File: config.mk
export PLATFORM = ihp-sg13g2
export DESIGN_NAME = pcircle
export DESIGN_NICKNAME = d
export VERILOG_FILES = /design/src/rtl/pcircle.sv
export SDC_FILE = /design/constraint.sdc
export NUM_CORES = 1
export LEC_CHECK = 0
export ABC_AREA = 0
export BUFFER_PORTS_ARGS = -buffer_cell sg13g2_buf_2
export CORE_MARGIN = 20
export CORE_UTILIZATION = 35
export CTS_CLUSTER_DIAMETER = 100
export CTS_CLUSTER_SIZE = 4
export DETAILED_ROUTE_END_ITERATION = 10
export GPL_TIMING_DRIVEN = 0
export PLACE_DENSITY = 0.47
export SLEW_MARGIN = 20
export SYNTH_ARGS = -nofsm -noshare
export SYNTH_HDL_FRONTEND = slang
export SYNTH_SLANG_ARGS = --single-unit
File: constraint.sdc
create_clock -name clk -period 4 [get_ports clk]
set_input_delay 0.8 -clock clk [delete_from_list [all_inputs] [get_ports clk]]
set_output_delay 0.8 -clock clk [all_outputs]
set_load 0.01 [all_outputs]
File: src/rtl/pcircle.sv
// pcircle: midpoint circle rasteriser driving a pixel-plot interface.
// Optional filled-disc mode is compiled in with `define PCIRCLE_FILL_EN.
// Outputs are registered and computed from next-state values, so the pixel on
// vga_x/vga_y is the one belonging to the current PLOT cycle.
module pcircle #(
    parameter int SCREEN_W = 160,
    parameter int SCREEN_H = 120,
    parameter int X_W      = 8,
    parameter int Y_W      = 7,
    parameter int COLOUR_W = 3
) (
    input  logic                clk,
    input  logic                rst_n,
    input  logic                start,
    input  logic                fill,
    input  logic [COLOUR_W-1:0] colour,
    input  logic [X_W-1:0]      centre_x,
    input  logic [Y_W-1:0]      centre_y,
    input  logic [X_W-1:0]      radius,
    output logic                done,
    output logic [X_W-1:0]      vga_x,
    output logic [Y_W-1:0]      vga_y,
    output logic [COLOUR_W-1:0] vga_colour,
    output logic                vga_plot
);

    // Two guard bits keep centre +/- offset exact and signed.
    localparam int CW = ((X_W > Y_W) ? X_W : Y_W) + 2;
    // Decision variable gets extra headroom for the 2*(oy-ox) term.
    localparam int KW = CW + 2;

    localparam logic signed [CW-1:0] SW_S = CW'(SCREEN_W);
    localparam logic signed [CW-1:0] SH_S = CW'(SCREEN_H);

    typedef enum logic [1:0] {StIdle, StInit, StPlot, StDone} state_e;

    state_e                 state_q, state_d;
    logic [COLOUR_W-1:0]    colour_q, colour_d;
    logic signed [CW-1:0]   cx_q, cx_d;
    logic signed [CW-1:0]   cy_q, cy_d;
    logic signed [CW-1:0]   r_q, r_d;
    logic                   fill_q, fill_d;
    logic signed [CW-1:0]   ox_q, ox_d;
    logic signed [CW-1:0]   oy_q, oy_d;
    logic signed [KW-1:0]   crit_q, crit_d;
    logic [2:0]             step_q, step_d;
    logic [1:0]             span_q, span_d;
    logic signed [CW-1:0]   sx_q, sx_d;
    logic                   done_q, done_d;
    logic [X_W-1:0]         vga_x_q, vga_x_d;
    logic [Y_W-1:0]         vga_y_q, vga_y_d;
    logic [COLOUR_W-1:0]    vga_colour_q, vga_colour_d;
    logic                   vga_plot_q, vga_plot_d;

    logic signed [CW-1:0]   ox_n, oy_n, ext_cur, ext_nxt, px, py;
    logic                   last;

`ifdef PCIRCLE_FILL_EN
    logic fill_in;
    assign fill_in = fill;
`else
    logic fill_in;
    logic unused_fill;
    assign fill_in     = 1'b0;
    assign unused_fill = fill;
`endif

    assign done       = done_q;
    assign vga_x      = vga_x_q;
    assign vga_y      = vga_y_q;
    assign vga_colour = vga_colour_q;
    assign vga_plot   = vga_plot_q;

    // Next-state: FSM sequencing, octant/span stepping and midpoint update.
    always_comb begin
        state_d      = state_q;
        colour_d     = colour_q;
        cx_d         = cx_q;
        cy_d         = cy_q;
        r_d          = r_q;
        fill_d       = fill_q;
        ox_d         = ox_q;
        oy_d         = oy_q;
        crit_d       = crit_q;
        step_d       = step_q;
        span_d       = span_q;
        sx_d         = sx_q;
        done_d       = done_q;
        vga_x_d      = '0;
        vga_y_d      = '0;
        vga_colour_d = '0;
        vga_plot_d   = 1'b0;
        ox_n         = ox_q;
        oy_n         = oy_q;
        ext_cur      = ox_q;
        ext_nxt      = ox_q;
        px           = '0;
        py           = '0;
        last         = 1'b0;

        case (state_q)
            StIdle: begin
                done_d = 1'b0;
                if (start) begin
                    colour_d = colour;
                    cx_d     = signed'(CW'(centre_x));
                    cy_d     = signed'(CW'(centre_y));
                    r_d      = signed'(CW'(radius));
                    fill_d   = fill_in;
                    state_d  = StInit;
                end
            end
            StInit: begin
                ox_d    = r_q;
                oy_d    = '0;
                crit_d  = KW'(1) - KW'(r_q);
                step_d  = '0;
                span_d  = '0;
                sx_d    = -r_q;
                state_d = StPlot;
            end
            StPlot: begin
                ext_cur = (span_q < 2'd2) ? ox_q : oy_q;
                last    = fill_q ? ((span_q == 2'd3) && (sx_q == oy_q)) : (step_q == 3'd7);
                if (last) begin
                    oy_n = oy_q + CW'(1);
                    if (crit_q[KW-1] || (crit_q == '0)) begin
                        ox_n   = ox_q;
                        crit_d = crit_q + (KW'(oy_n) <<< 1) + KW'(1);
                    end else begin
                        ox_n   = ox_q - CW'(1);
                        crit_d = crit_q + ((KW'(oy_n) - KW'(ox_n)) <<< 1) + KW'(1);
                    end
                    ox_d   = ox_n;
                    oy_d   = oy_n;
                    step_d = '0;
                    span_d = '0;
                    sx_d   = -ox_n;
                    if (oy_n > ox_n) begin
                        state_d = StDone;
                        done_d  = 1'b1;
                    end
                end else if (fill_q) begin
                    if (sx_q == ext_cur) begin
                        // Spans 0,1 run over +/-ox; spans 2,3 over +/-oy.
                        ext_nxt = (span_q == 2'd0) ? ox_q : oy_q;
                        span_d  = span_q + 2'd1;
                        sx_d    = -ext_nxt;
                    end else begin
                        sx_d = sx_q + CW'(1);
                    end
                end else begin
                    step_d = step_q + 3'd1;
                end
            end
            StDone: begin
                if (!start) begin
                    state_d = StIdle;
                    done_d  = 1'b0;
                end
            end
            default: state_d = StIdle;
        endcase

        // Pixel for the upcoming PLOT cycle, from the offsets it will hold.
        if (state_d == StPlot) begin
            if (fill_q) begin
                px = cx_q + sx_d;
                case (span_d)
                    2'd0:    py = cy_q + oy_d;
                    2'd1:    py = cy_q - oy_d;
                    2'd2:    py = cy_q + ox_d;
                    default: py = cy_q - ox_d;
                endcase
            end else begin
                case (step_d)
                    3'd0:    begin px = cx_q + ox_d; py = cy_q + oy_d; end
                    3'd1:    begin px = cx_q + oy_d; py = cy_q + ox_d; end
                    3'd2:    begin px = cx_q - ox_d; py = cy_q + oy_d; end
                    3'd3:    begin px = cx_q - oy_d; py = cy_q + ox_d; end
                    3'd4:    begin px = cx_q - ox_d; py = cy_q - oy_d; end
                    3'd5:    begin px = cx_q - oy_d; py = cy_q - ox_d; end
                    3'd6:    begin px = cx_q + ox_d; py = cy_q - oy_d; end
                    default: begin px = cx_q + oy_d; py = cy_q - ox_d; end
                endcase
            end
            vga_x_d      = px[X_W-1:0];
            vga_y_d      = py[Y_W-1:0];
            vga_colour_d = colour_q;
            // Clipped pixels keep their cycle but never strobe.
            vga_plot_d   = !px[CW-1] && (px < SW_S) && !py[CW-1] && (py < SH_S);
        end
    end

    // State and registered outputs, synchronous active-low reset.
    always_ff @(posedge clk) begin
        if (!rst_n) begin
            state_q      <= StIdle;
            colour_q     <= '0;
            cx_q         <= '0;
            cy_q         <= '0;
            r_q          <= '0;
            fill_q       <= 1'b0;
            ox_q         <= '0;
            oy_q         <= '0;
            crit_q       <= '0;
            step_q       <= '0;
            span_q       <= '0;
            sx_q         <= '0;
            done_q       <= 1'b0;
            vga_x_q      <= '0;
            vga_y_q      <= '0;
            vga_colour_q <= '0;
            vga_plot_q   <= 1'b0;
        end else begin
            state_q      <= state_d;
            colour_q     <= colour_d;
            cx_q         <= cx_d;
            cy_q         <= cy_d;
            r_q          <= r_d;
            fill_q       <= fill_d;
            ox_q         <= ox_d;
            oy_q         <= oy_d;
            crit_q       <= crit_d;
            step_q       <= step_d;
            span_q       <= span_d;
            sx_q         <= sx_d;
            done_q       <= done_d;
            vga_x_q      <= vga_x_d;
            vga_y_q      <= vga_y_d;
            vga_colour_q <= vga_colour_d;
            vga_plot_q   <= vga_plot_d;
        end
    end

endmodule

== Word level (Yosys, flattened, before mapping) ==
Cells that the tools add are included.

* Add/sub/neg operators: 17
* Equality and inequality tests: 14
* Magnitude comparators: 3
* Reduce and logical (&&, ||, !) cells: 21
* Muxes and demuxes: 25

{| class="wikitable"
|+ Operators with widths
! operator !! number
|-
| $mux 10 || 7
|-
| $pmux 10 s3 || 2
|-
| $pmux 10 s2 || 2
|-
| $add 12x2->12 const B || 2
|-
| $mux 12 || 2
|-
| $pmux 12 s2 || 1
|-
| $add 8x10->10 || 2
|-
| $add 9x10->10 || 2
|-
| $sub 8x10->10 || 2
|-
| $sub 9x10->10 || 2
|-
| $add 12x11->12 || 1
|-
| $add 12x12->12 || 1
|-
| $eq 3x3->1 const B || 4
|-
| $logic_not 12->1 || 1
|-
| $reduce_or 2->1 || 6
|-
| $sub 10x10->11 || 1
|-
| $add 10x2->10 const B || 1
|-
| $gt 10x10->1 || 1
|-
| $lt 10x8->1 const B || 1
|-
| $lt 10x9->1 const B || 1
|-
| $sub 10x2->10 const B || 1
|-
| $sub 1x8->9 const A || 1
|-
| $mux 2 || 4
|-
| $pmux 2 s4 || 1
|-
| other kinds (19) || 31
|}

* Logic and storage cells: 94
* Register bits after elaboration: 83

== Logic depth before layout (Yosys ltp) ==
Gate-level depths: netlist (run 1).

* Depth after elaboration: 15
* Mapped depth: 21
* Mapped depth without buffers: 14

== Worst setup path before layout (run 1) ==
OpenSTA, ideal clock, no wires.

* Path type: reg2reg
* Start point: register crit_q[6]
* End point: register vga_plot_q, in the netlist vga_plot
* Required time: 3880 ps
* Buffers on the path: 6
* Arrival: 2567 ps
* Setup slack: 1314 ps
* Stages on the path, launching flop included: 21
* Setup time: 120 ps
* Path through: dfrbpq_1 -> buf_16 -> or4_1 -> buf_4 -> nor3_2 -> nor4_2 -> mux2_1 -> buf_4 -> nand4_1 -> o21ai_1 -> xnor2_1 -> mux2_1 -> buf_2 -> or2_1 -> buf_1 -> a221oi_1 -> nand3_1 -> buf_4 -> or4_1 -> nand4_1 -> and4_1

* Cells in the longest elaborated chain, start to end: 14

{| class="wikitable"
|+ RTL lines
! element !! line !! RTL
|-
| start, declared || 45 || <nowiki>logic signed [KW-1:0] crit_q, crit_d;</nowiki>
|-
| start signal, assigned || 224 || <nowiki>crit_q <= crit_d;</nowiki>
|-
| $logic_not 12->1 (*) || 127 || <nowiki>if (crit_q[KW-1] || (crit_q == '0)) begin</nowiki>
|-
| $logic_or 1x1->1 (*) || 127 ||
|-
| $mux 10 (*) || 127 ||
|-
| $mux 10 (*) || 125 || <nowiki>if (last) begin</nowiki>
|-
| $mux 10 (*) || 101 || <nowiki>case (state_q)</nowiki>
|-
| $mux 10 || n/a ||
|-
| $pmux 10 s2 || 101 ||
|-
| $sub 9x10->10 / $add 9x10->10 (equally long branches) || n/a ||
|-
| $pmux 10 s3 || 176 || <nowiki>case (step_d)</nowiki>
|-
| $mux 10 || 166 || <nowiki>if (state_d == StPlot) begin</nowiki>
|-
| $lt 10x9->1 / $logic_not 1->1 (equally long branches) || 191 || <nowiki>vga_plot_d = !px[CW-1] && (px < SW_S) && !py[CW-1] && (py < SH_S);</nowiki>
|-
| $logic_and 1x1->1 (3 in a row) || 191 ||
|-
| end signal, assigned || 232 || <nowiki>vga_plot_q <= vga_plot_d;</nowiki>
|-
| end, declared || 53 || <nowiki>logic vga_plot_q, vga_plot_d;</nowiki>
|}

Every way passes the cells marked *; elsewhere a longest branch is shown, timed or not. The select of a mux whose other input is x is not followed.
A chain may end at the register's enable or synchronous reset.

== Final worst setup path (run 1) ==
* Start point: register state_q[1]
* End point: register vga_plot_q, in the netlist vga_plot

* Cells in the longest elaborated chain, start to end: 10

{| class="wikitable"
|+ RTL lines
! element !! line !! RTL
|-
| start, declared || 37 || <nowiki>state_e state_q, state_d;</nowiki>
|-
| start signal, assigned || 198 || <nowiki>state_q <= StIdle;</nowiki>
|-
| start signal, assigned || 216 || <nowiki>state_q <= state_d;</nowiki>
|-
| branches (longest 10 deep; another with $add 9x10->10) || n/a ||
|}

Parallel ways; which one is timed is not known. The select of a mux whose other input is x is not followed.

==> results of run 1 <==
## stage by stage
step / utilization / hold slack, ps / instances / instance area [um2] / worst slack, ps
global route: 0.413 / 270 / 1581 / 19000 / 174
finish: 0.413 / 266 / 1581 / 19000 / 408
global placement: 0.382 / 257 / 1467 / 17500 / 684
detailed placement: 0.395 / 258 / 1551 / 18100 / 429
floorplan: - / 255 / 1420 / 17100 / 1310
CTS: 0.413 / 267 / 1581 / 19000 / 429
## synthesized netlist by cell type (6+ instances only)
cell        n  area (um2)
xnor2_1    73        1060
xor2_1     28         406
a22oi_1    32         347
nor2b_1    27         245
nand3_1    85         771
a21o_1     42         533
inv_1      37         201
nand3b_1    9         114
nor4_1     21         229
or3_1      12         152
mux2_1     19         345
a21oi_1   118        1070
buf_2      37         336
o21ai_1    96         871
buf_4      21         305
and4_1      6        87.1
nor2_1    119         864
a221oi_1   43         624
buf_1      88         639
dfrbpq_1   83        4070
nand4_1    18         196
nor3_1     41         372
nand2_1   125         907
nand2b_1   33         299
or4_1       8         116
and3_1     20         254
and2_1     53         481
or2_1      19         172
## cell families (layout without fill, tap and decap cells)
group | count (synthesis) | in the layout | share of synthesized area
compound gates | 335 | 335 | 0.212
xor+xnor | 101 | 101 | 0.0888
buf+inv | 187 | 348 | 0.0968
flops | 83 | 83 | 0.246
mux | 19 | 19 | 0.0209
other cells | 1 | 83 | 0.000440
simple gates | 612 | 612 | 0.334
## final timing paths
kind	cells after the start	endpoint	slack, ps	start
worst max-delay path	23	vga_plot$_SDFF_PN0_	410	state_q[1]$_SDFF_PN0_
worst min-delay path	1	vga_colour[0]$_SDFF_PN0_	270	colour_q[0]$_SDFFE_PN0P_
worst max register to register	23	vga_plot$_SDFF_PN0_	410	state_q[1]$_SDFF_PN0_
worst min register to register	1	vga_colour[0]$_SDFF_PN0_	270	colour_q[0]$_SDFFE_PN0P_
## power groups by stage
stage	Combinational, mW	Clock, mW	Sequential, mW
finish	0.759	0.931	1.19
global route	0.835	0.995	1.20
CTS	0.755	0.959	1.19
detailed placement	0.751	0	1.21
global placement	0.712	0	1.21
floorplan	0.529	0	1.20
## cell type report
cell class / count / area (um2) / share of cell area
flip-flops and latches: 83 / 4070 / 0.215
clock buffers: 17 / 749 / 0.0395
plain buffers: 150 / 1400 / 0.0736
inverters: 37 / 201 / 0.0106
tie cells: 83 / 602 / 0.0318
multi-input cells: 1067 / 10800 / 0.572
clock inverters: 13 / 70.8 / 0.00373
repair buffers: 131 / 1040 / 0.0547
## worst max-delay path: stages, from the launching register on
cell	delay, ps
dfrbpq_1	170
buf_4	90
buf_1	160
nand2b_1	90
buf_2	90
buf_1	180
o21ai_1	190
buf_1	190
buf_1	330
o21ai_1	250
or2_1	150
buf_1	100
o21ai_1	120
xnor2_1	90
mux2_1	130
buf_2	120
or2_1	110
buf_1	100
a221oi_1	170
nand3_1	120
buf_4	110
or4_1	200
nand4_1	50
and4_1	160
## state kept, by name (all words and copies together), names as in the netlist
register and cells:
vga_y 7, ox_q 10, oy_q 10, r_q 8, cy_q 7, done 1, cx_q 8, vga_plot 1
crit_q 12, state_q 2, colour_q 3, vga_colour 3, step_q 3, vga_x 8
## routing by layer
metal	global-route usage	up-vias	routed length (um)
Metal2	0.222	4711	23100
Metal3	0.173	340	23700
Metal5	0	-	90
Metal4	0.00218	7	2080
Metal1	-	5105	-
==> metrics.md, run 1 <==
| Metric | Value |
|---|---|
| Period utilisation layout | 0.898 |
| Die area | 66,100 um2 |
| Initial antenna violation count | 0 |
| Total negative slack | 0 ps |
| Critical setup path kind | reg2reg |
| Post-CTS Setup Repair Bufs | 0 |
| Initial DRC count | 616 |
| Clock network power share | 0.323 |
| Net Sw Power | 0.791 mW |
| Seq/Total Area, Yosys | 0.246 |
| Chip height | 257 um |
| CTS tree | done |
| Most frequent cells in the layout | 172 x buf_1, 125 x nand2_1, 119 x nor2_1, 118 x a21oi_1, 96 x o21ai_1 |
| Share of cells above drive strength 1 | 0.0923 |
| Number of max-fanout violations in the final report | 1 |
| Most common cell after layout, fill and taps aside | buf_1 |
| Core ar. | 45,900 um2 |
| Syn Std Cell Area | 16,500 um2 |
| Root Driver | buf_8 |
| Crit Path Max Fanout | 8 |
| Yosys reg bits | 83 |
| Failing checks | max-fanout violations |
| Achievable frequency | 278 MHz |
| VDD IR max | 10.6 mV |
| Rel. slew slack | 0.831 |
| IO Port Bufs | 47 |
| PD cells | 152 nW/um2 |
| CP Launch Type | register |
| Num CTS Buffers | 17 |
| Pleak | 1740 nW |
| RePlAce Congestion | 0.479 |
| Total Wirelength | 48,900 um |
| Fin Clk Skew | 6.08 ps |
| Setup crit end kind | register |
| IO Pins | 50 |
| RSZ-0062 raised after global routing | no |
| Fin nets | 1,600 |
| Hold-fix buffers, CTS | 0 |
| Antenna Nets Post-Route | 0 |
| Library cells used by synthesis | 41 |
| Initial Utilization | 0.359 |
| Post-synthesis cell count | 1,338 |
| Primary FF master, synth | dfrbpq_1 |
| Status | finished with violations |
| FILL cells | 3,081 |
| Switching share of power | 0.274 |
| First-pass GRT wire length | 73,000 um |
| Vias | 10,200 |
| Final hold vios | 0 |
| Max-slew violations | 0 |
| Data required time of the critical path | 4190 ps |
| Comb pwr share | 0.263 |
| WP data arrival | 3780 ps |
| Setup-failing EPs final | 0 |
| Largest net degree at the start of global routing | 17 |
| Post-CTS sizing | 0 |
| Die X | 257 um |
| Clk buf depth | 2 |
| GRT Util Overall | 0.0982 |
| # rows | 56 |
| Syn Area/Cell | 12.3 um2 |
| H-tree depth | 4 |
| TritonCTS Sinks | 83 |
| Final Critical Period | 3590 ps |
| # Taps | 0 |
| Tightest Hold Check Type | reg2reg |
| Drt drc | 0 |
| Sequential group share of total power | 0.414 |
| Max-Cap Viols | 0 |
| Reg clk slew, reported paths | 30 ps |
| Total gr overflow | 0 |
| Vias in the first global route | 10,200 |
| Total chip power | 2.88 mW |
| Vias per cell | 6.43 |
| Number of inserted diodes | 0 |
| Clk Latency, worst-skew pair | 310 ps |
| Post-detailed-route wirelength per cell | 30.9 um |
| Internal power | 2.09 mW |
| Drt pass-1 iters | 7 |
| Area grow syn2layout | 14.9% |
| Yosys warns | 1 |
| Worst-Margin Slew | 424 ps |
| Post-DP HPWL | 39,800 um |
Note: power is estimated with default switching activity, not from simulation.
==> run 2, diff against run 1 <==
- CORE_ASPECT_RATIO: default -> 1.25
==> run 2 against run 1 <==
Compared with the run above:
- clock-buffer cell count is the same
- clock skew grew 4.8 ps
- largest power group unchanged
- power shrank 0.15%
- via count grew 0.82%
- die area grew 0.17%
- critical path depth shrank 1
- sequential power is essentially flat
- the flow still finishes with violations (max-fanout violations)
- non-clock buffer count is the same
- worst hold slack gained 10 ps
- cell area is the same
==> metrics.md, run 2 (synthesized netlist as in run 1, its figures left out) <==
| Metric | Value |
|---|---|
| Vias | 10,200 |
| PD cells | 152 nW/um2 |
| Worst-Margin Slew | 430 ps |
| Setup crit end kind | register |
| Max-Cap Viols | 0 |
| Fin area | 19,000 um2 |
| TritonCTS Sinks | 83 |
| Crit. Startpoint | state_q[1]$_SDFF_PN0_ |
| Total negative slack | 0 ps |
| IO Pins | 50 |
| Vias per cell | 6.48 |
| Fin nets | 1,600 |
| Critical setup path kind | reg2reg |
| Fin Clk Skew | 10.8 ps |
| Hold-fix buffers, CTS | 0 |
| Num CTS Buffers | 17 |
| # Taps | 0 |
| Pleak | 1770 nW |
| Die area | 66,200 um2 |
| Status | finished with violations |
| Share of cells above drive strength 1 | 0.0923 |
| Slowest-stage cell, CP | buf_1 |
| Tightest Hold Check Type | reg2reg |
| Drt drc | 0 |
| Setup crit end | vga_plot$_SDFF_PN0_ |
| Total gr overflow | 0 |
| Initial Utilization | 0.357 |
| FILL cells | 3,064 |
| Max-slew violations | 0 |
| Reg2reg end | vga_plot$_SDFF_PN0_ |
| Final Critical Period | 3590 ps |
| Vias in the first global route | 9,793 |
| Post-DP HPWL | 41,100 um |
| Drt pass-1 iters | 4 |
| Post-DP Area | 18,100 um2 |
| RSZ-0062 raised after global routing | no |
| Crit-path most repeated cell | buf_1 |
| Antenna Nets Post-Route | 0 |
| Worst reg-to-reg path cell count | 22 |
| Worst hold slack | 276 ps |
| # rows | 63 |
| Clk Latency, worst-skew pair | 310 ps |
| Chip height | 283 um |
| Largest net degree at the start of global routing | 17 |
| CTS tree | done |
| Largest registers | crit_q x12, ox_q x10, oy_q x10 |
| Total Wirelength | 50,100 um |
| Crit Path Max Fanout | 8 |
| Reg clk slew, reported paths | 30 ps |
| Most frequent cells in the layout | 172 x buf_1, 125 x nand2_1, 119 x nor2_1, 118 x a21oi_1, 96 x o21ai_1 |
| CP Launch Type | register |
| Achievable frequency | 278 MHz |
| GRT Util Overall | 0.101 |
| Grt Metal3 use | 0.148 |
| Post-CTS sizing | 0 |
| Largest register by flop count | crit_q |
| Final hold vios | 0 |
| Root Driver | buf_8 |
| Reg2reg setup slack | 410 ps |
| PnR worst setup slack | 407 ps |
| Number of max-fanout violations in the final report | 1 |
| Initial antenna violation count | 0 |
| Period utilisation layout | 0.898 |
| GR Layer Usage Metal2 | 0.260 |
| Clk buf depth | 2 |
| Initial DRC count | 667 |
| Max reg flops | 12 |
| Setup-failing EPs final | 0 |
| RePlAce Congestion | 0.498 |
| Multi-input logic area | 10,800 um2 |
| H-tree depth | 4 |
| WP data arrival | 3780 ps |
| VDD IR max | 3.72 mV |
| Pre-CTS WS | 367 ps |
| Most common cell after layout, fill and taps aside | buf_1 |
| Number of inserted diodes | 0 |
| Most used routing layer | Metal2 |
| Die X | 234 um |
| CP Cell Sequence | buf_4, buf_1, nand2b_1, buf_2, buf_1, o21ai_1, buf_1, buf_1, o21ai_1, a21o_1, a221oi_1, a22oi_1, and4_1, a221oi_1, buf_4, nand3_1, buf_1, or3_1, nand4_1, nand3_1, a221oi_1, and4_1 |
| Metal4 Usage GRT | 0.00701 |
| IO Port Bufs | 47 |
| First-pass GRT wire length | 74,000 um |
| Rel. slew slack | 0.828 |
| Post-CTS Setup Repair Bufs | 0 |
| Failing checks | max-fanout violations |
| Data required time of the critical path | 4190 ps |
| RR Startpoint | state_q[1]$_SDFF_PN0_ |
| Core ar. | 46,200 um2 |
| Area grow syn2layout | 14.9% |
| Seq. cell area | 4070 um2 |
| Post-detailed-route wirelength per cell | 31.7 um |
| Slowest cell delay on critical path | 330 ps |
==> run 2: cell counts in the layout (fill, tap and decap cells not counted) <==
Identical to the previous run, type by type.
==> run 2: critical path: cells and delay by family (launching register included) <==
family          cells  cell delay, ps
flops               1             170
simple gates        7             780
buf+inv             8            1360
compound gates      7            1120
==> run 2: per-stage QoR <==
step,power [mW],instances,utilization
after floorplan,1.73,1420,-
after global placement,1.92,1467,0.379
after detailed placement,1.97,1551,0.393
after CTS,2.90,1581,0.410
after global routing,3.02,1581,0.410
final,2.88,1581,0.410
==> run 2: layer usage <==
layer / part of all wire / up-vias / routed length, um
Metal1: - / 5105 / -
Metal2: 0.52 / 4790 / 26100
Metal3: 0.41 / 345 / 20700
Metal4: 0.065 / 6 / 3260
Metal5: 0.00044 / - / 22
==> run 2: final cells by class <==
type                            instances  area share
Buffer                                150      0.0736
Clock buffer                           17      0.0395
Clock inverter                         13     0.00373
Inverter                               37      0.0106
Multi-Input combinational cell       1067       0.572
Sequential cell                        83       0.215
Tie cell                               83      0.0318
Timing Repair Buffer                  131      0.0547
==> run 2: worst min-delay path by stage <==
stage / start / to / cells past startpoint
2_1_floorplan: colour_q[0]$_SDFFE_PN0P_ / vga_colour[0]$_SDFF_PN0_ / 1
3_3_place_gp: colour_q[1]$_SDFFE_PN0P_ / vga_colour[1]$_SDFF_PN0_ / 1
3_5_place_dp: colour_q[1]$_SDFFE_PN0P_ / vga_colour[1]$_SDFF_PN0_ / 1
4_1_cts: colour_q[1]$_SDFFE_PN0P_ / vga_colour[1]$_SDFF_PN0_ / 1
5_1_grt: colour_q[2]$_SDFFE_PN0P_ / vga_colour[2]$_SDFF_PN0_ / 1
6_report: colour_q[1]$_SDFFE_PN0P_ / vga_colour[1]$_SDFF_PN0_ / 1
==> run 2: power breakdown <==
group	internal, mW	switching, mW	total [mW]
combinational	0.306	0.457	0.763
clock	0.610	0.312	0.923
sequential	1.18	0.0177	1.19
==> run 3, diff against run 2 <==
- CORE_ASPECT_RATIO: 1.25 -> 0.6
- CTS_CLUSTER_SIZE: 4 -> default
==> run 3 against run 2 <==
Compared with the run above:
- the run still ends with max-fanout violations unresolved
- cell area up 0.12%
- worst setup slack worse by 120 ps
- clock skew up 8.6 ps
- die area up 0.70%
- register-to-register slack worse by 120 ps
- worst hold slack better by 0.74 ps
- sequential power about the same
- largest cell class unchanged
==> metrics.md, run 3 (synthesized netlist as in run 1, its figures left out) <==
| Metric | Value |
|---|---|
| Clk Latency, worst-skew pair | 240 ps |
| VDD IR max | 5.75 mV |
| Worst reg-to-reg path cell count | 20 |
| Total Wirelength | 51,500 um |
| Post-detailed-route wirelength per cell | 32.6 um |
| Layout Cells excl Fill | 1,581 |
| CTS tree | done |
| IO Port Bufs | 47 |
| H-tree depth | 4 |
| # Taps | 0 |
| RSZ-0062 raised after global routing | no |
| Core ar. | 45,500 um2 |
| Initial DRC count | 570 |
| Max reg flops | 12 |
| Setup crit end | vga_x[2]$_SDFF_PN0_ |
| Clk buf depth | 2 |
| Pleak | 1720 nW |
| Final Critical Period | 3720 ps |
| Die X | 320 um |
| Failing checks | max-fanout violations |
| Share of cells above drive strength 1 | 0.0930 |
| Crit-path most repeated cell | buf_1 |
| Number of max-fanout violations in the final report | 1 |
| TritonCTS Sinks | 83 |
| Chip height | 208 um |
| CP Launch Type | register |
| Drt drc | 0 |
| Tightest Hold Check Type | reg2reg |
| Post-CTS sizing | 0 |
| Vias | 9,970 |
| Data required time of the critical path | 4110 ps |
| Achievable frequency | 269 MHz |
| RePlAce Congestion | 0.489 |
| IO Pins | 50 |
| Critical path depth | 20 |
| Worst-Margin Slew | 514 ps |
| Root Driver | buf_16 |
| Number of inserted diodes | 0 |
| # rows | 43 |
| Max-slew violations | 0 |
| Vias per cell | 6.31 |
| Delay-heaviest family, CP | buffers and inverters |
| Total negative slack | 0 ps |
| Largest registers | crit_q x12, ox_q x10, oy_q x10 |
| Fin nets | 1,600 |
| Period utilisation layout | 0.929 |
| Total gr overflow | 0 |
| Initial antenna violation count | 0 |
| Largest net degree at the start of global routing | 17 |
| CP Cell Sequence | buf_2, buf_1, buf_2, buf_1, nor2_1, buf_1, buf_1, nor4_1, or2_1, a221oi_1, a21o_1, o21ai_1, a221oi_1, o21ai_1, and2_1, buf_1, buf_2, buf_1, buf_1, and2_1 |
| Antenna Nets Post-Route | 0 |
| Worst hold slack | 277 ps |
| First-pass GRT wire length | 74,800 um |
| Critical setup path kind | reg2reg |
| Crit. Startpoint | crit_q[11]$_SDFFE_PN0P_ |
| Drt pass-1 iters | 5 |
| Max-Cap Viols | 0 |
| GRT Util Overall | 0.101 |
| Startpoint of the worst hold path | colour_q[2]$_SDFFE_PN0P_ |
| Reg2reg end | vga_x[2]$_SDFF_PN0_ |
| Setup-failing EPs final | 0 |
| PD cells | 154 nW/um2 |
| Crit Path Max Fanout | 8 |
| Most frequent cells in the layout | 171 x buf_1, 125 x nand2_1, 119 x nor2_1, 118 x a21oi_1, 96 x o21ai_1 |
| Buf+Inv Stages, Crit Path | 10 |
| Fin Clk Skew | 19.4 ps |
| Most common cell after layout, fill and taps aside | buf_1 |
| Vias in the first global route | 10,200 |
| Slowest cell delay on critical path | 260 ps |
| Initial Utilization | 0.363 |
| Hold-fix buffers, CTS | 0 |
| Area grow syn2layout | 15.0% |
| Reg2reg setup slack | 280 ps |
| Rel. slew slack | 0.795 |
| FILL cells | 3,004 |
| Placed cell count | 1,551 |
| Reg clk slew, reported paths | 30 ps |
| Final hold vios | 0 |
| Die area | 66,700 um2 |
| Post-DP HPWL | 42,600 um |
| Num CTS Buffers | 17 |
| WP data arrival | 3820 ps |
| Largest register by flop count | crit_q |
| Setup crit end kind | register |
| RR Startpoint | crit_q[11]$_SDFFE_PN0P_ |
| Status | finished with violations |
| Slowest-stage cell, CP | buf_1 |
| Post-CTS Setup Repair Bufs | 0 |
==> run 3: cell types whose count changed in the layout (fill, tap and decap cells not counted) <==
| cell | before | now |
|---|---|---|
| buf_8 | 4 | 3 |
| buf_16 | 17 | 18 |
| buf_2 | 84 | 85 |
| buf_1 | 172 | 171 |
==> run 3: area by class of cell <==
cell class / count / area, um2 / area share
Timing Repair Buffer: 131 / 1040 / 0.0547
Multi-Input combinational cell: 1067 / 10800 / 0.571
Buffer: 150 / 1400 / 0.0735
Inverter: 37 / 201 / 0.0106
Sequential cell: 83 / 4070 / 0.214
Clock buffer: 17 / 771 / 0.0406
Clock inverter: 13 / 70.8 / 0.00373
Tie cell: 83 / 602 / 0.0317
==> run 3: how the worst min path moves through the flow <==
stage	end	slack [ps]	cells after the start
floorplan	vga_colour[0]$_SDFF_PN0_	250	1
global placement	vga_colour[0]$_SDFF_PN0_	270	1
detailed placement	vga_colour[2]$_SDFF_PN0_	280	1
CTS	vga_colour[2]$_SDFF_PN0_	290	1
global route	vga_colour[0]$_SDFF_PN0_	300	1
finish	vga_colour[2]$_SDFF_PN0_	280	1
==> run 3: layer usage <==
layer,track usage,routed length (um),vias to the layer above
Metal5,0.00261,431,-
Metal4,0.00119,1400,19
Metal3,0.209,28900,249
Metal2,0.188,20800,4606
Metal1,-,-,5096
==> run 3: stage by stage <==
| step | area [um2] | utilization | worst slack [ps] | total power, mW |
|---|---|---|---|---|
| 6_report | 19000 | 0.417 | 284 | 2.93 |
| 5_1_grt | 19000 | 0.417 | 9.16 | 3.05 |
| 4_1_cts | 19000 | 0.417 | 228 | 2.93 |
| 3_5_place_dp | 18100 | 0.399 | 271 | 1.97 |
| 3_3_place_gp | 17500 | 0.385 | 632 | 1.93 |
| 2_1_floorplan | 17100 | - | 1310 | 1.73 |
==> run 3: where the power goes <==
part	switching (mW)	total (mW)	internal [mW]
combinational	0.477	0.783	0.306
sequential	0.0182	1.20	1.18
clock	0.326	0.950	0.623
